**src/rtl/sid_write_sequencer_if.sv**
```systemverilog
// sid_write_sequencer_if
//   Bundles the request handshake from the host-side controller and the
//   replayed SID register-bus outputs of sid_write_sequencer.
//
//   Requester side (master drives, slave receives):
//     req_valid       write request valid
//     req_voice[1:0]  voice select (0-2 voices, 3 = filter/volume block)
//     req_addr[2:0]   register address within the selected voice/block
//     req_data[7:0]   register data
//   Sequencer side (slave drives, master observes):
//     req_ready       FIFO can accept a request this cycle
//     bus_ctrl[7:0]   to tt_um_sid ui_in: {strobe, 2'b00, voice, addr}
//     bus_data[7:0]   to tt_um_sid uio_in: register data
//     busy            FIFO non-empty or a write in flight
//     level           FIFO occupancy
//     done            one-cycle pulse in the final hold cycle of a write
interface sid_write_sequencer_if #(
    parameter int DEPTH = 4
);
    logic                     req_valid;
    logic                     req_ready;
    logic [1:0]               req_voice;
    logic [2:0]               req_addr;
    logic [7:0]               req_data;
    logic [7:0]               bus_ctrl;
    logic [7:0]               bus_data;
    logic                     busy;
    logic [$clog2(DEPTH):0]   level;
    logic                     done;

    // Requester: issues writes and watches progress.
    modport master (
        output req_valid, req_voice, req_addr, req_data,
        input  req_ready, bus_ctrl, bus_data, busy, level, done
    );

    // Sequencer: accepts writes and drives the SID register bus.
    modport slave (
        input  req_valid, req_voice, req_addr, req_data,
        output req_ready, bus_ctrl, bus_data, busy, level, done
    );
endinterface

```
**src/rtl/sid_write_sequencer.sv**
```systemverilog
// sid_write_sequencer
//   Queues SID register writes in a small FIFO and replays them, one at a
//   time in strict order, onto the tt_um_sid register bus with programmable
//   setup / strobe / hold timing so requesters need not care about bus timing.
//
//   Ports:
//     clk    system clock
//     rst_n  synchronous active-low reset
//     bus    sid_write_sequencer_if.slave (request handshake + SID bus outputs)
//
//   Parameters:
//     DEPTH          FIFO entries (power of two, >= 2)
//     SETUP_CYCLES   cycles addr/data stable with strobe low before the pulse
//     STROBE_CYCLES  cycles strobe held high
//     HOLD_CYCLES    cycles addr/data held with strobe low after the pulse
module sid_write_sequencer #(
    parameter int DEPTH         = 4,
    parameter int SETUP_CYCLES  = 1,
    parameter int STROBE_CYCLES = 2,
    parameter int HOLD_CYCLES   = 1
) (
    input  logic                  clk,
    input  logic                  rst_n,
    sid_write_sequencer_if.slave  bus
);
    localparam int PTR_W   = $clog2(DEPTH);
    localparam int LEVEL_W = PTR_W + 1;

    typedef enum logic [1:0] {IDLE, SETUP, STROBE, HOLD} state_t;

    state_t               state;
    logic [3:0]           phase;
    logic [12:0]          mem [DEPTH];
    logic [PTR_W-1:0]     wr_ptr;
    logic [PTR_W-1:0]     rd_ptr;
    logic [LEVEL_W-1:0]   level_q;
    logic [LEVEL_W-1:0]   level_next;
    logic                 ready;
    logic                 push;
    logic                 pop;
    logic                 phase_end;
    logic                 write_free;
    logic                 strobe_q;
    logic [4:0]           sel_q;
    logic [7:0]           data_q;
    logic                 done_q;
    logic                 busy_q;
    logic [12:0]          head;

    // A full FIFO refuses pushes even when a pop happens on the same edge,
    // which keeps ready a pure function of registered state.
    assign ready      = rst_n & (level_q != LEVEL_W'(DEPTH));
    assign push       = bus.req_valid & ready;
    assign phase_end  = (phase == 4'd0);
    // The FSM can take a new entry when idle or at the last hold cycle.
    assign write_free = (state == IDLE) | ((state == HOLD) & phase_end);
    assign pop        = write_free & (level_q != '0);
    assign level_next = level_q + LEVEL_W'(push) - LEVEL_W'(pop);
    assign head       = mem[rd_ptr];

    assign bus.req_ready = ready;
    assign bus.bus_ctrl  = {strobe_q, 2'b00, sel_q};
    assign bus.bus_data  = data_q;
    assign bus.busy      = busy_q;
    assign bus.level     = level_q;
    assign bus.done      = done_q;

    // Storage is not reset; only the pointers and level define validity.
    always_ff @(posedge clk) begin
        if (push) begin
            mem[wr_ptr] <= {bus.req_voice, bus.req_addr, bus.req_data};
        end
    end

    // FIFO pointers and occupancy; pointers wrap naturally at DEPTH.
    always_ff @(posedge clk) begin
        if (!rst_n) begin
            wr_ptr  <= '0;
            rd_ptr  <= '0;
            level_q <= '0;
        end else begin
            if (push) begin
                wr_ptr <= wr_ptr + 1'b1;
            end
            if (pop) begin
                rd_ptr <= rd_ptr + 1'b1;
            end
            level_q <= level_next;
        end
    end

    // Write FSM. The phase counter is loaded with (cycles - 1) on entry to
    // each phase and the phase ends when it reaches zero. done is raised on
    // the transition into the final hold cycle so it is registered. busy is
    // computed from next-state values so it drops on the very edge the FSM
    // settles in IDLE with nothing queued.
    always_ff @(posedge clk) begin
        if (!rst_n) begin
            state    <= IDLE;
            phase    <= 4'd0;
            strobe_q <= 1'b0;
            sel_q    <= 5'd0;
            data_q   <= 8'd0;
            done_q   <= 1'b0;
            busy_q   <= 1'b0;
        end else begin
            done_q <= 1'b0;
            busy_q <= !(write_free && (level_q == '0) && (level_next == '0));
            case (state)
                IDLE: begin
                    if (pop) begin
                        sel_q  <= head[12:8];
                        data_q <= head[7:0];
                        phase  <= 4'(SETUP_CYCLES - 1);
                        state  <= SETUP;
                    end
                end
                SETUP: begin
                    if (phase_end) begin
                        strobe_q <= 1'b1;
                        phase    <= 4'(STROBE_CYCLES - 1);
                        state    <= STROBE;
                    end else begin
                        phase <= phase - 4'd1;
                    end
                end
                STROBE: begin
                    if (phase_end) begin
                        strobe_q <= 1'b0;
                        phase    <= 4'(HOLD_CYCLES - 1);
                        done_q   <= (HOLD_CYCLES == 1);
                        state    <= HOLD;
                    end else begin
                        phase <= phase - 4'd1;
                    end
                end
                HOLD: begin
                    if (phase_end) begin
                        if (pop) begin
                            sel_q  <= head[12:8];
                            data_q <= head[7:0];
                            phase  <= 4'(SETUP_CYCLES - 1);
                            state  <= SETUP;
                        end else begin
                            state <= IDLE;
                        end
                    end else begin
                        phase  <= phase - 4'd1;
                        done_q <= (phase == 4'd1);
                    end
                end
                default: state <= IDLE;
            endcase
        end
    end
endmodule

```
**src/flat_wrapper.sv**
```systemverilog
// flat-port wrapper written by rule: the top's interface ports become plain ports
module sid_write_sequencer_flat 
#(
    parameter int DEPTH         = 4,
    parameter int SETUP_CYCLES  = 1,
    parameter int STROBE_CYCLES = 2,
    parameter int HOLD_CYCLES   = 1
)
  (clk, rst_n, bus_req_valid, bus_req_voice, bus_req_addr, bus_req_data, bus_req_ready, bus_bus_ctrl, bus_bus_data, bus_busy, bus_level, bus_done);
  sid_write_sequencer_if #(.DEPTH(DEPTH)) bus_i ();
  input  logic clk;
  input  logic rst_n;
  input wire logic [$bits(bus_i.req_valid)-1:0] bus_req_valid;
  input wire logic [$bits(bus_i.req_voice)-1:0] bus_req_voice;
  input wire logic [$bits(bus_i.req_addr)-1:0] bus_req_addr;
  input wire logic [$bits(bus_i.req_data)-1:0] bus_req_data;
  output wire logic [$bits(bus_i.req_ready)-1:0] bus_req_ready;
  output wire logic [$bits(bus_i.bus_ctrl)-1:0] bus_bus_ctrl;
  output wire logic [$bits(bus_i.bus_data)-1:0] bus_bus_data;
  output wire logic [$bits(bus_i.busy)-1:0] bus_busy;
  output wire logic [$bits(bus_i.level)-1:0] bus_level;
  output wire logic [$bits(bus_i.done)-1:0] bus_done;
  assign bus_i.req_valid = bus_req_valid;
  assign bus_i.req_voice = bus_req_voice;
  assign bus_i.req_addr = bus_req_addr;
  assign bus_i.req_data = bus_req_data;
  assign bus_req_ready = bus_i.req_ready;
  assign bus_bus_ctrl = bus_i.bus_ctrl;
  assign bus_bus_data = bus_i.bus_data;
  assign bus_busy = bus_i.busy;
  assign bus_level = bus_i.level;
  assign bus_done = bus_i.done;
  sid_write_sequencer #(.DEPTH(DEPTH), .SETUP_CYCLES(SETUP_CYCLES), .STROBE_CYCLES(STROBE_CYCLES), .HOLD_CYCLES(HOLD_CYCLES)) u_core (.clk(clk), .rst_n(rst_n), .bus(bus_i));
endmodule
```
**config.mk**
```make
export PLATFORM = ihp-sg13g2
export DESIGN_NAME = sid_write_sequencer_flat
export DESIGN_NICKNAME = d
export VERILOG_FILES = /design/src/rtl/sid_write_sequencer_if.sv /design/src/rtl/sid_write_sequencer.sv /design/src/flat_wrapper.sv
export SDC_FILE = /design/constraint.sdc
export NUM_CORES = 1
export LEC_CHECK = 0
export BUFFER_PORTS_ARGS = -buffer_cell sg13g2_buf_2
export CORE_ASPECT_RATIO = 0.7
export CORE_UTILIZATION = 53
export DETAILED_ROUTE_END_ITERATION = 12
export PLACE_DENSITY = 0.78
export SLEW_MARGIN = 20
export SYNTH_ARGS = -nofsm -noshare
export SYNTH_HDL_FRONTEND = slang
export SYNTH_SLANG_ARGS = --single-unit
```
**constraint.sdc**
```tcl
create_clock -name clk -period 1.1 [get_ports clk]
set_input_delay 0.11 -clock clk [delete_from_list [all_inputs] [get_ports clk]]
set_output_delay 0.11 -clock clk [all_outputs]
set_load 0.02 [all_outputs]
```
After elaboration in Yosys (flattened, before gate mapping)
Memories as Yosys holds them, arrays and structs flattened. A register that Yosys moved wholly into a read port is not among the register bits.
Cells that the tools add are included.
{"block": "word_totals", "n_memories": 1, "in_bits": 16, "reg_bits": 29, "ram_bits": 52, "out_inout_bits": 22, "word_cells": 70}
{"block": "op_classes", "n_mux": 27, "n_eq_ne": 9, "addsub": 5, "bitwise_logic": 5, "reduce_logical": 13}
{"memory": "u_core.mem", "depth": 4, "word_bits": 13, "read_ports": 1, "rd_ports_with_merged_regs": 1, "wr": 1, "line_no": "sid_write_sequencer.sv:33", "text": "logic [12:0] mem [DEPTH];"}
{"operator": "4-bit two-way mux", "count": 4}
{"operator": "8-bit two-way mux", "count": 2}
{"operator": "4-bit case mux with 4 select lines", "count": 1}
{"operator": "8-bit case mux with 2 select lines", "count": 1}
{"operator": "2-bit two-way mux", "count": 6}
{"operator": "5-bit two-way mux", "count": 2}
{"operator": "5-bit case mux with 2 select lines", "count": 1}
{"operator": "2-bit by 1-bit inequality test with 1-bit output (second input constant)", "count": 4}
{"operator": "2-bit case mux with 4 select lines", "count": 1}
{"operator": "1-bit two-way mux", "count": 7}
{"operator": "3-bit zero test", "count": 2}
{"operator": "2-bit by 1-bit adder with 2-bit output (second input constant)", "count": 2}
{"operator": "1-bit AND", "count": 4}
{"operator": "2-bit == test (second input constant)", "count": 2}
{"operator": "4-bit by 1-bit == test with 1-bit output (second input constant)", "count": 1}
{"operator": "4-bit zero test", "count": 1}
{"operator": "1-bit case mux with 2 select lines", "count": 2}
{"operator": "4-bit AND reduction", "count": 1}
{"operator": "2-bit nonzero test", "count": 2}
{"operator": "4-bit by 1-bit subtractor with 4-bit output (second input constant)", "count": 1}
{"operator": "3-bit by 1-bit adder with 3-bit output", "count": 1}
{"operator": "3-bit inequality test (second input constant)", "count": 1}
{"operator": "3-bit AND reduction", "count": 1}
{"operator": "3-bit nonzero test", "count": 1}
{"operator": "7 further kinds", "count": 8}

Longest topological paths before layout
Gate-level depths: netlist (run 1).
{"block": "depth", "ltp_word": 8, "ltp_mapped": 7, "depth_no_buf": 4}

Worst setup path after synthesis (run 1)
OpenSTA, ideal clock, no wires.
{"block": "synth_timing", "path_kind": "reg2reg", "start": "register u_core.level_q[0] (netlist: u_core.bus.level[0])", "end": "memory u_core.mem[0][10]", "setup_time_ns": 0.122, "synth_period_minus_slack_ns": 1.126, "arrival_ns": 1.004, "stages_incl_launch_ff": 7, "path_buffers": 2, "path_slack_ns": -0.026, "required_time_ns": 0.978, "cell_sequence": "dfrbpq_1 buf_8 nor2_2 a21o_1 nor3_2 buf_4 mux2_1"}
{"block": "synth_via", "elab_chain_cells": 5}
{"element": "start: declaration", "line_no": "sid_write_sequencer.sv:36", "text": "logic [LEVEL_W-1:0] level_q;"}
{"element": "start signal: assignment", "line_no": "sid_write_sequencer.sv:88", "text": "level_q <= level_next;"}
{"element": "3-bit inequality test", "line_no": "sid_write_sequencer.sv:52", "text": "assign ready = rst_n & (level_q != LEVEL_W'(DEPTH));"}
{"element": "1-bit AND", "line_no": "sid_write_sequencer.sv:52"}
{"element": "1-bit AND", "line_no": "sid_write_sequencer.sv:53", "text": "assign push = bus.req_valid & ready;"}
{"element": "1-bit two-way mux", "line_no": "sid_write_sequencer.sv:70", "text": "if (push) begin"}
{"element": "1-bit two-way mux (implied by the code)", "line_no": "sid_write_sequencer.sv:71", "text": "mem[wr_ptr] <= {bus.req_voice, bus.req_addr, bus.req_data};"}
{"element": "end: declaration", "line_no": "sid_write_sequencer.sv:33"}
Every way passes these cells.

Final worst setup path (run 1)
{"block": "layout_timing", "start": "register u_core.phase[2]", "end": "register u_core.sel_q[0]"}
{"block": "layout_via", "elab_chain_cells": 7, "word_cells_on_any_way": 9, "classes_between": "eq/ne (1); mux (3); bitwise (3); reduce/logical (2)"}
{"element": "start: declaration", "line_no": "sid_write_sequencer.sv:32", "text": "logic [3:0] phase;"}
{"element": "start signal: assignment", "line_no": "sid_write_sequencer.sv:114", "text": "phase <= 4'(SETUP_CYCLES - 1);"}
{"element": "start signal: assignment", "line_no": "sid_write_sequencer.sv:121", "text": "phase <= 4'(STROBE_CYCLES - 1);"}
{"element": "start signal: assignment", "line_no": "sid_write_sequencer.sv:124", "text": "phase <= phase - 4'd1;"}
{"element": "4-bit zero test *", "line_no": "sid_write_sequencer.sv:54", "text": "assign phase_end = (phase == 4'd0);"}
{"element": "1-bit AND", "line_no": "sid_write_sequencer.sv:56", "text": "assign write_free = (state == IDLE) | ((state == HOLD) & phase_end);"}
{"element": "1-bit OR", "line_no": "sid_write_sequencer.sv:56"}
{"element": "1-bit AND", "line_no": "sid_write_sequencer.sv:57", "text": "assign pop = write_free & (level_q != '0);"}
{"element": "5-bit two-way mux (2 in a row)"}
{"element": "5-bit case mux with 2 select lines"}
{"element": "end signal: assignment", "line_no": "sid_write_sequencer.sv:112", "text": "sel_q <= head[12:8];"}
{"element": "end signal: assignment", "line_no": "sid_write_sequencer.sv:140", "text": "sel_q <= head[12:8];"}
{"element": "end: declaration", "line_no": "sid_write_sequencer.sv:44", "text": "logic [4:0] sel_q;"}
Every way passes the cells marked *; elsewhere a longest branch is shown, timed or not. The select of a mux whose other input is x is not followed.
A chain may end at the register's enable or synchronous reset.

==> flow_summary.toml, run 1 <==
[grt]
grt_pass1_wl_um = 18300
grt-ovfl-total = 0
grt.total_usage = 0.0698
grt_pass1_vias = 2854
antenna_found_initial = 0
grt_max_degree = 17

[placed_design]
place.gp.congestion = 0.452
portBuffers = 35
dp_hpwl_um = 8600
dp_cells = 445

[floorplanning]
well_tap_count = 0
start_util = 0.553
core_sq_um = 13200
num_io_pins = 38
die_h_um = 133
num_rows = 25
die_area_sq_um = 23300
die_w_um = 175

[clock_network]
clk_latency_ns = 0.30
ctsHtreeMaxLevel = 4
path_clk_slew_ns = 0.03
cts_buffers = 17
cts_buffer_depth = 2
cts.sinks = 83
cts_tree = "done"
root_buffer = "buf_8"

[timing]
fmax_mhz = 904
finalWorstSetupSlack_ns = -0.00648
fin_skew_ns = 0.0147
drv_fanout = 1
hold_ws_ns = 0.0265
setup_viol = 5
period_share = 1.01
worst_slew_pin_slew_ns = 0.238
max_slew_margin = 0.905
hold_viol_final = 0
slew_viol_final = 0
rsz0062_at_grt = "yes"
period_needed_ns = 1.11

[synthesis]
synth.distinct_cells = 37
avgSynthCellArea_sq_um = 23.6
synth_xor_area_frac = 0.00796
synth-simple-area-share = 0.101
synth_mux_area_frac = 0.207
synth_comb_area_leader = "multiplexers"
synth_compound_area_frac = 0.0674
yosys_warnings = 1
synthFlopType = "dfrbpq_1"
seq_area_frac_synth = 0.557
synth_cells = 309
yosys_register_bits = 83
syn_area_sq_um = 7300

[run]
drv_cap = 0

[min_path]
hold_class = "input pin to register"

[status]
violations = "fanout limit, setup timing"
outcome = "finished, violations left"

[critical_path]
critPathMaxStageDelay_ns = 0.22
worstSetupEndpointType = "register"
critPathLaunchType = "register"
slowest_stage = "or4_1"
cp.required_ns = 1.27
cp_common_cell = "buf_4"
cp.arrival_ns = 1.28
crit_fanout = 8
crit_type = "register to register"
worstPathCellList = "or4_1 > a221oi_1 > buf_4 > buf_4 > nand2b_1 > a21oi_2"

[layout]
area_delta_synth_final_pct = 26.5
antennaDiodeCount = 0
final_nets = 491
layoutNonFillerInstCount = 486
drive_above_1_share = 0.208

[detailed_routing]
via_count = 2629
routedWlPerCell_um = 23.5
via_per_inst = 5.41
drt_first_pass_iters = 4
drtAntennaViolNets = 0
drt_wl_total_um = 11400
drtIter0Drc = 110
drc = 0

[power_and_ir_drop]
ir_drop_uv = 19800
p_leak_nw = 321
powerDensity_nw_per_um2 = 1190
-- what timing repair did --
item,in CTS,in global routing
setup buffers,2,2
pin swaps,0,4
resized for setup,3,9
setup endpoints to repair,10,17
hold endpoints to repair,0,19
hold buffers,0,7
-- synthesized netlist by cell type (3+ instances only) --
library cell / count / area share
o21ai_1: 9 / 0.011
inv_1: 6 / 0.0045
nor2b_1: 3 / 0.0037
and2_1: 6 / 0.0075
a21oi_1: 11 / 0.014
nand2b_1: 13 / 0.016
buf_1: 4 / 0.0040
nor3_1: 7 / 0.0087
buf_2: 5 / 0.0062
nand2_1: 11 / 0.011
mux4_1: 13 / 0.068
a21oi_2: 12 / 0.024
nand3_1: 5 / 0.0062
dfrbpq_1: 83 / 0.56
a21o_1: 5 / 0.0087
buf_8: 6 / 0.019
nand2_2: 10 / 0.015
nor2_1: 11 / 0.011
mux2_1: 56 / 0.14
a221oi_1: 5 / 0.0099
buf_4: 7 / 0.014
-- placed cells by master (no fill, tap or decap), types with 10 or more instances in the layout --
master,Yosys,routed
tiehi,1,83
nand2b_1,13,13
dfrbpq_1,83,78
mux2_1,56,56
nor2_1,11,11
buf_16,1,16
nand2_2,10,10
a21oi_1,11,10
a21oi_2,12,13
buf_2,5,42
mux4_1,13,13
buf_1,4,31
nand2_1,11,11
inv_1,6,19
-- flip-flops by register name, indices dropped and copies added (netlist names), named ones only --
register             cells
u_core.wr_ptr            2
u_core.bus.bus_data      8
u_core.sel_q             5
u_core.mem              52
u_core.bus.level         3
u_core.state             2
u_core.bus.busy          1
u_core.rd_ptr            2
u_core.bus.done          1
u_core.phase             4
u_core.strobe_q          1
-- area by class of cell --
| cell class | instances | area, sq um |
|---|---|---|
| clock buffers | 17 | 749 |
| clock inverters | 13 | 70.8 |
| fillers | 552 | 3970 |
| inverters | 7 | 39.9 |
| multi-input cells | 193 | 2810 |
| flip-flops and latches | 83 | 4080 |
| tie cells | 85 | 617 |
| repair buffers | 88 | 873 |
-- metrics by stage --
stage	setup WS, ns	instance area (sq um)	total power, W	util	TNS, ns
floorplan	0.0242	7910	0.00722	-	0
global placement	-0.0132	8210	0.00765	0.622	-0.0835
detailed placement	-0.0318	8210	0.00770	0.622	-0.204
CTS	0.00526	9060	0.0110	0.686	0
global route	-0.0564	9230	0.0115	0.699	-0.629
finish	-0.00648	9230	0.0110	0.699	-0.0226
-- path summary, 6_finish.rpt --
kind	startpoint	end	slack, ns	depth (start not counted)
max	u_core.phase[2]	u_core.sel_q[0]	-0.006	6
min	bus_req_data[6]	u_core.mem[2][6]	0.03	2
max reg2reg	u_core.phase[2]	u_core.sel_q[0]	-0.006	6
min reg2reg	u_core.bus.bus_data[3]	u_core.bus.bus_data[3]	0.30	2
-- worst max-delay path: cells and delay by family, from the launching register on --
kind | cells | cell delay, ns
AO/OA/AOI/OAI | 2 | 0.21
flip-flops | 1 | 0.19
buffers and inverters | 2 | 0.29
AND/OR/NAND/NOR | 2 | 0.30
-- logic make-up after synthesis --
kind of cell    Yosys count
flops                    83
simple gates             78
mux                      69
compound gates           42
buf+inv                  31
xor+xnor                  4
other cells               2
-- where the power goes --
part | internal, W | switching, W
clock | 0.00221 | 0.000984
sequential | 0.00501 | 0.000270
combinational | 0.00138 | 0.00117
-- metal layers --
layer   up-vias  global-route usage  wire, um
Metal5        -                   0         0
Metal4        0                   0       151
Metal3       26               0.121      5590
Metal2     1167               0.163      5660
Metal1     1436                   -         -
Power figures use the tool's default switching activity.
==> run 2, diff against run 1 <==
BUFFER_PORTS_ARGS = -buffer_cell sg13g2_buf_4   (was -buffer_cell sg13g2_buf_2)
CORE_UTILIZATION = 63   (was 53)
PLACE_DENSITY = 0.87   (was 0.78)
SKIP_LAST_GASP = 1   (was not set)
clock period = 1.31 ns   (was 1.1 ns; I/O delays follow)
==> flow_summary.toml, run 2 (same netlist as run 1, synthesis figures left out) <==
[grt]
antenna_found_initial = 0
grt_pass1_vias = 2926
grt_use_metal3 = 0.140
grt_pass1_wl_um = 19900
gr-usage-metal4 = 0
grt_use_metal2 = 0.216
grt-busiest-layer = "Metal2"
grt_max_degree = 17
grt-ovfl-total = 0
grt.total_usage = 0.0870

[layout]
drive_above_1_share = 0.182
layoutNonFillerInstCount = 483
regMostFlops = "u_core.mem"
final_cell_mix = "dfrbpq_1 (83), tiehi (83), mux2_1 (56), buf_4 (37), buf_1 (27)"
antennaDiodeCount = 0
largest_register_ffs = 52
final_nets = 488
area_delta_synth_final_pct = 23.6

[clock_network]
cts_buffers = 17
clk_latency_ns = 0.33
cts.sinks = 83
root_buffer = "buf_4"
path_clk_slew_ns = 0.03
ctsHtreeMaxLevel = 4
cts_tree = "done"
cts_buffer_depth = 2

[critical_path]
reg2reg_to = "u_core.sel_q[1]"
slowest_stage = "or4_1"
reg2reg_from = "u_core.phase[3]"
cp.required_ns = 1.53
worstSetupEndpointType = "register"
worstPathCellList = "or4_1 > a221oi_1 > buf_2 > buf_2 > nand2b_1 > a21oi_2"
crit_fanout = 8
path_buf_inv = 2
r2r_cells = 6
worst-r2r-setup-slack_ns = 0.06
critPathLaunchType = "register"
cp_common_cell = "buf_2"
crit_type = "register to register"
cp_top_family = "simple AND/OR/NAND/NOR gates"
cp.arrival_ns = 1.47
critPathMaxStageDelay_ns = 0.27

[run]
drv_cap = 0

[floorplanning]
die_h_um = 125
num_io_pins = 38
start_util = 0.655
num_rows = 23
core_sq_um = 11100
die_w_um = 164
well_tap_count = 0
die_area_sq_um = 20500

[timing]
hold_viol_final = 0
rsz0062_at_grt = "no"
setup_viol = 0
drv_fanout = 1
fmax_mhz = 798
period_share = 0.957
finalSetupTns_ns = 0
period_needed_ns = 1.25
fin_skew_ns = 0.00220
slew_viol_final = 0
max_slew_margin = 0.892
worst_slew_pin_slew_ns = 0.272

[detailed_routing]
via_per_inst = 5.73
drtIter0Drc = 102
drt_first_pass_iters = 4
via_count = 2766
drtAntennaViolNets = 0
drt_wl_total_um = 12500
drc = 0
routedWlPerCell_um = 25.9

[power_and_ir_drop]
ir_drop_uv = 9820
powerDensity_nw_per_um2 = 912
p_leak_nw = 202

[min_path]
hold_class = "input pin to register"
min_from = "bus_req_valid"
hold_end = "u_core.wr_ptr[0]"
hold_depth = 5

[placed_design]
portBuffers = 35
dp_cells = 439
dp_hpwl_um = 9020
place.gp.congestion = 0.465

[status]
outcome = "finished, violations left"
violations = "fanout limit"
[run 2: per-layer routing]
metal / part of all wire / vias up / routed length [um]
Metal1: - / 1427 / -
Metal2: 0.53 / 1289 / 6660
Metal3: 0.45 / 50 / 5630
Metal4: 0.019 / 0 / 239
Metal5: 0 / - / 0
[run 2: how the worst max path moves through the flow]
stage	startpoint	to	slack [ns]	cells after the start
detailed placement	u_core.phase[3]	u_core.bus.bus_data[4]	0.05	6
floorplan	u_core.bus.level[0]	u_core.mem[0][10]	0.18	6
global placement	u_core.phase[3]	u_core.bus.bus_data[5]	0.11	6
finish	u_core.phase[3]	u_core.sel_q[1]	0.06	6
CTS	u_core.phase[3]	u_core.bus.bus_data[4]	0.04	6
global route	u_core.phase[3]	u_core.sel_q[1]	0.004	6
[run 2: through the flow]
step                instance area, sq um  hold WS, ns  worst slack [ns]  utilization  power [W]
floorplan                           7900        0.260             0.184            -    0.00606
global placement                    8320        0.303             0.111        0.747    0.00646
detailed placement                  8320        0.306            0.0469        0.747    0.00654
CTS                                 8980     0.000867            0.0351        0.806    0.00820
global route                        9020        0.115           0.00418        0.809    0.00856
finish                              9020        0.113            0.0564        0.809    0.00822
[run 2: cell type report]
| type | instances | area [sq um] |
|---|---|---|
| repair buffers | 85 | 1030 |
| flip-flops and latches | 83 | 4070 |
| clock inverters | 13 | 70.8 |
| multi-input cells | 193 | 2800 |
| clock buffers | 17 | 392 |
| fillers | 409 | 2120 |
| tie cells | 85 | 617 |
| inverters | 7 | 39.9 |
[run 2: where the power goes]
part	internal, W	switching (W)
logic	0.00114	0.000970
registers	0.00420	0.000275
clock network	0.000950	0.000684
total	0.00629	0.00193
[run 2: worst reg2reg max path, stage by stage, from the launching register on]
cell      delay (ns)
dfrbpq_1        0.23
or4_1           0.27
a221oi_1        0.16
buf_2           0.15
buf_2           0.15
nand2b_1        0.11
a21oi_2         0.06
[run 2: timing repair]
action / CTS / global route
setup endpoints to repair: 0 / 17
setup buffers: 0 / 0
hold buffers: 12 / 2
endpoints found under the hold margin: 24 / 7
resized for setup: 0 / 3
==> run 3, diff against run 2 <==
CORE_ASPECT_RATIO = not set   (was 0.7)
CORE_UTILIZATION = 53   (was 63)
PLACE_DENSITY = 0.78   (was 0.87)
clock period = 1.1 ns   (was 1.31 ns; I/O delays follow)
==> flow_summary.toml, run 3 (same netlist as run 1, synthesis figures left out) <==
[status]
outcome = "finished, violations left"
violations = "fanout limit, setup timing"

[timing]
max_slew_margin = 0.904
fin_skew_ns = 0.00339
period_share = 1.04
setup_viol = 6
slew_viol_final = 0
period_needed_ns = 1.14
hold_ws_ns = 0.119
drv_fanout = 1
finalWorstSetupSlack_ns = -0.0389
rsz0062_at_grt = "yes"
hold_viol_final = 0
worst_slew_pin_slew_ns = 0.240
fmax_mhz = 878

[floorplanning]
die_h_um = 152
die_w_um = 152
die_area_sq_um = 23200
well_tap_count = 0
start_util = 0.552
num_rows = 30
core_sq_um = 13200
num_io_pins = 38

[critical_path]
critPathMaxStageDelay_ns = 0.22
worstPathCellList = "or4_1 > a221oi_1 > buf_4 > buf_8 > nand3_1 > a21oi_2"
crit_type = "register to register"
slowest_stage = "or4_1"
cp.arrival_ns = 1.35
path_buf_inv = 2
cp.required_ns = 1.31
worstSetupEndpointType = "register"
cp_top_family = "simple AND/OR/NAND/NOR gates"
critPathLaunchType = "register"
crit_fanout = 6

[layout]
final_util = 0.696
final_cell_mix = "tiehi (83), dfrbpq_1 (79), mux2_1 (56), buf_4 (40), buf_1 (28)"
drive_above_1_share = 0.214
fillers = 569
layout_commonest_cell = "tiehi"
area_delta_synth_final_pct = 26.2
final_area_sq_um = 9210
regMostFlops = "u_core.mem"
final_nets = 500
antennaDiodeCount = 0
largest_register_ffs = 52

[grt]
grt.total_usage = 0.0702
antenna_found_initial = 0
grt-ovfl-total = 0
grt_pass1_wl_um = 18600
grt_pass1_vias = 2958
grt_max_degree = 17

[clock_network]
cts_buffers = 17
clk_latency_ns = 0.34
root_buffer = "buf_4"
cts.sinks = 83
ctsHtreeMaxLevel = 4
cts_buffer_depth = 2
cts_tree = "done"
path_clk_slew_ns = 0.03

[run]
drv_cap = 0

[detailed_routing]
routedWlPerCell_um = 23.0
via_per_inst = 5.53
drt_first_pass_iters = 4
via_count = 2738
drt_wl_total_um = 11400
drc = 0
drtIter0Drc = 164
drtAntennaViolNets = 0

[placed_design]
portBuffers = 35
place.gp.congestion = 0.469
place_ws_ns = -0.0160
dpl_cell_area_sq_um = 8400
dp_hpwl_um = 8520

[min_path]
hold_class = "input pin to register"

[power_and_ir_drop]
p_leak_nw = 321
powerDensity_nw_per_um2 = 1080
ir_drop_uv = 10100
total_power_w = 0.00991
==> run 3: cell count changes in the layout (fill, tap and decap cells not counted), moves of 3 or more <==
cell	previous run	this run
buf_8	17	21
buf_2	7	12
dfrbpq_2	0	4
buf_4	37	40
dfrbpq_1	83	79
==> run 3: tightest hold or removal path: stages <==
cell	delay (ns)
buf_4	0.07
buf_1	0.14
and2_1	0.10
==> run 3: layout make-up <==
| class | count | area [sq um] | area share |
|---|---|---|---|
| flip-flops and latches | 83 | 4070 | 0.442 |
| multi-input cells | 193 | 2810 | 0.305 |
| repair buffers | 97 | 1210 | 0.131 |
| tie cells | 85 | 617 | 0.0670 |
| clock buffers | 17 | 392 | 0.0426 |
| clock inverters | 13 | 70.8 | 0.00768 |
| inverters | 7 | 39.9 | 0.00433 |
==> run 3: path summary, 6_finish.rpt <==
path / start / cells past startpoint / to / slack (ns)
worst min register to register: u_core.bus.bus_data[7] / 2 / u_core.bus.bus_data[7] / 0.31
worst max register to register: u_core.phase[1] / 6 / register / -0.04
worst min-delay path: rst_n / 3 / u_core.strobe_q / 0.12
worst max-delay path: u_core.phase[1] / 6 / register / -0.04
==> run 3: per-stage QoR <==
| step | TNS, ns | std cells |
|---|---|---|
| finish | -0.106 | 495 |
| global route | -1.32 | 495 |
| CTS | -0.115 | 487 |
| detailed placement | -0.0829 | 444 |
| global placement | 0 | 444 |
| floorplan | 0 | 392 |
==> run 3: metal layers <==
layer / GRT usage / wire length [um] / up-vias
Metal1: - / - / 1453
Metal2: 0.176 / 6060 / 1237
Metal3: 0.112 / 5080 / 48
Metal4: 0.000978 / 245 / 0
Metal5: 0 / 0 / -
==> run 3: report_power, final <==
group | internal, W | switching, W | total [W]
clock network | 0.00113 | 0.000807 | 0.00194
logic | 0.00152 | 0.00117 | 0.00269
registers | 0.00501 | 0.000283 | 0.00529
==> run 3: repair_timing <==
| action | in CTS | in global routing |
|---|---|---|
| pin swaps | 0 | 13 |
| hold buffers | 13 | 0 |
| setup buffers | 0 | 8 |
| hold endpoints to repair | 52 | 0 |
| resized for setup | 1 | 15 |
| setup endpoints to repair | 13 | 48 |
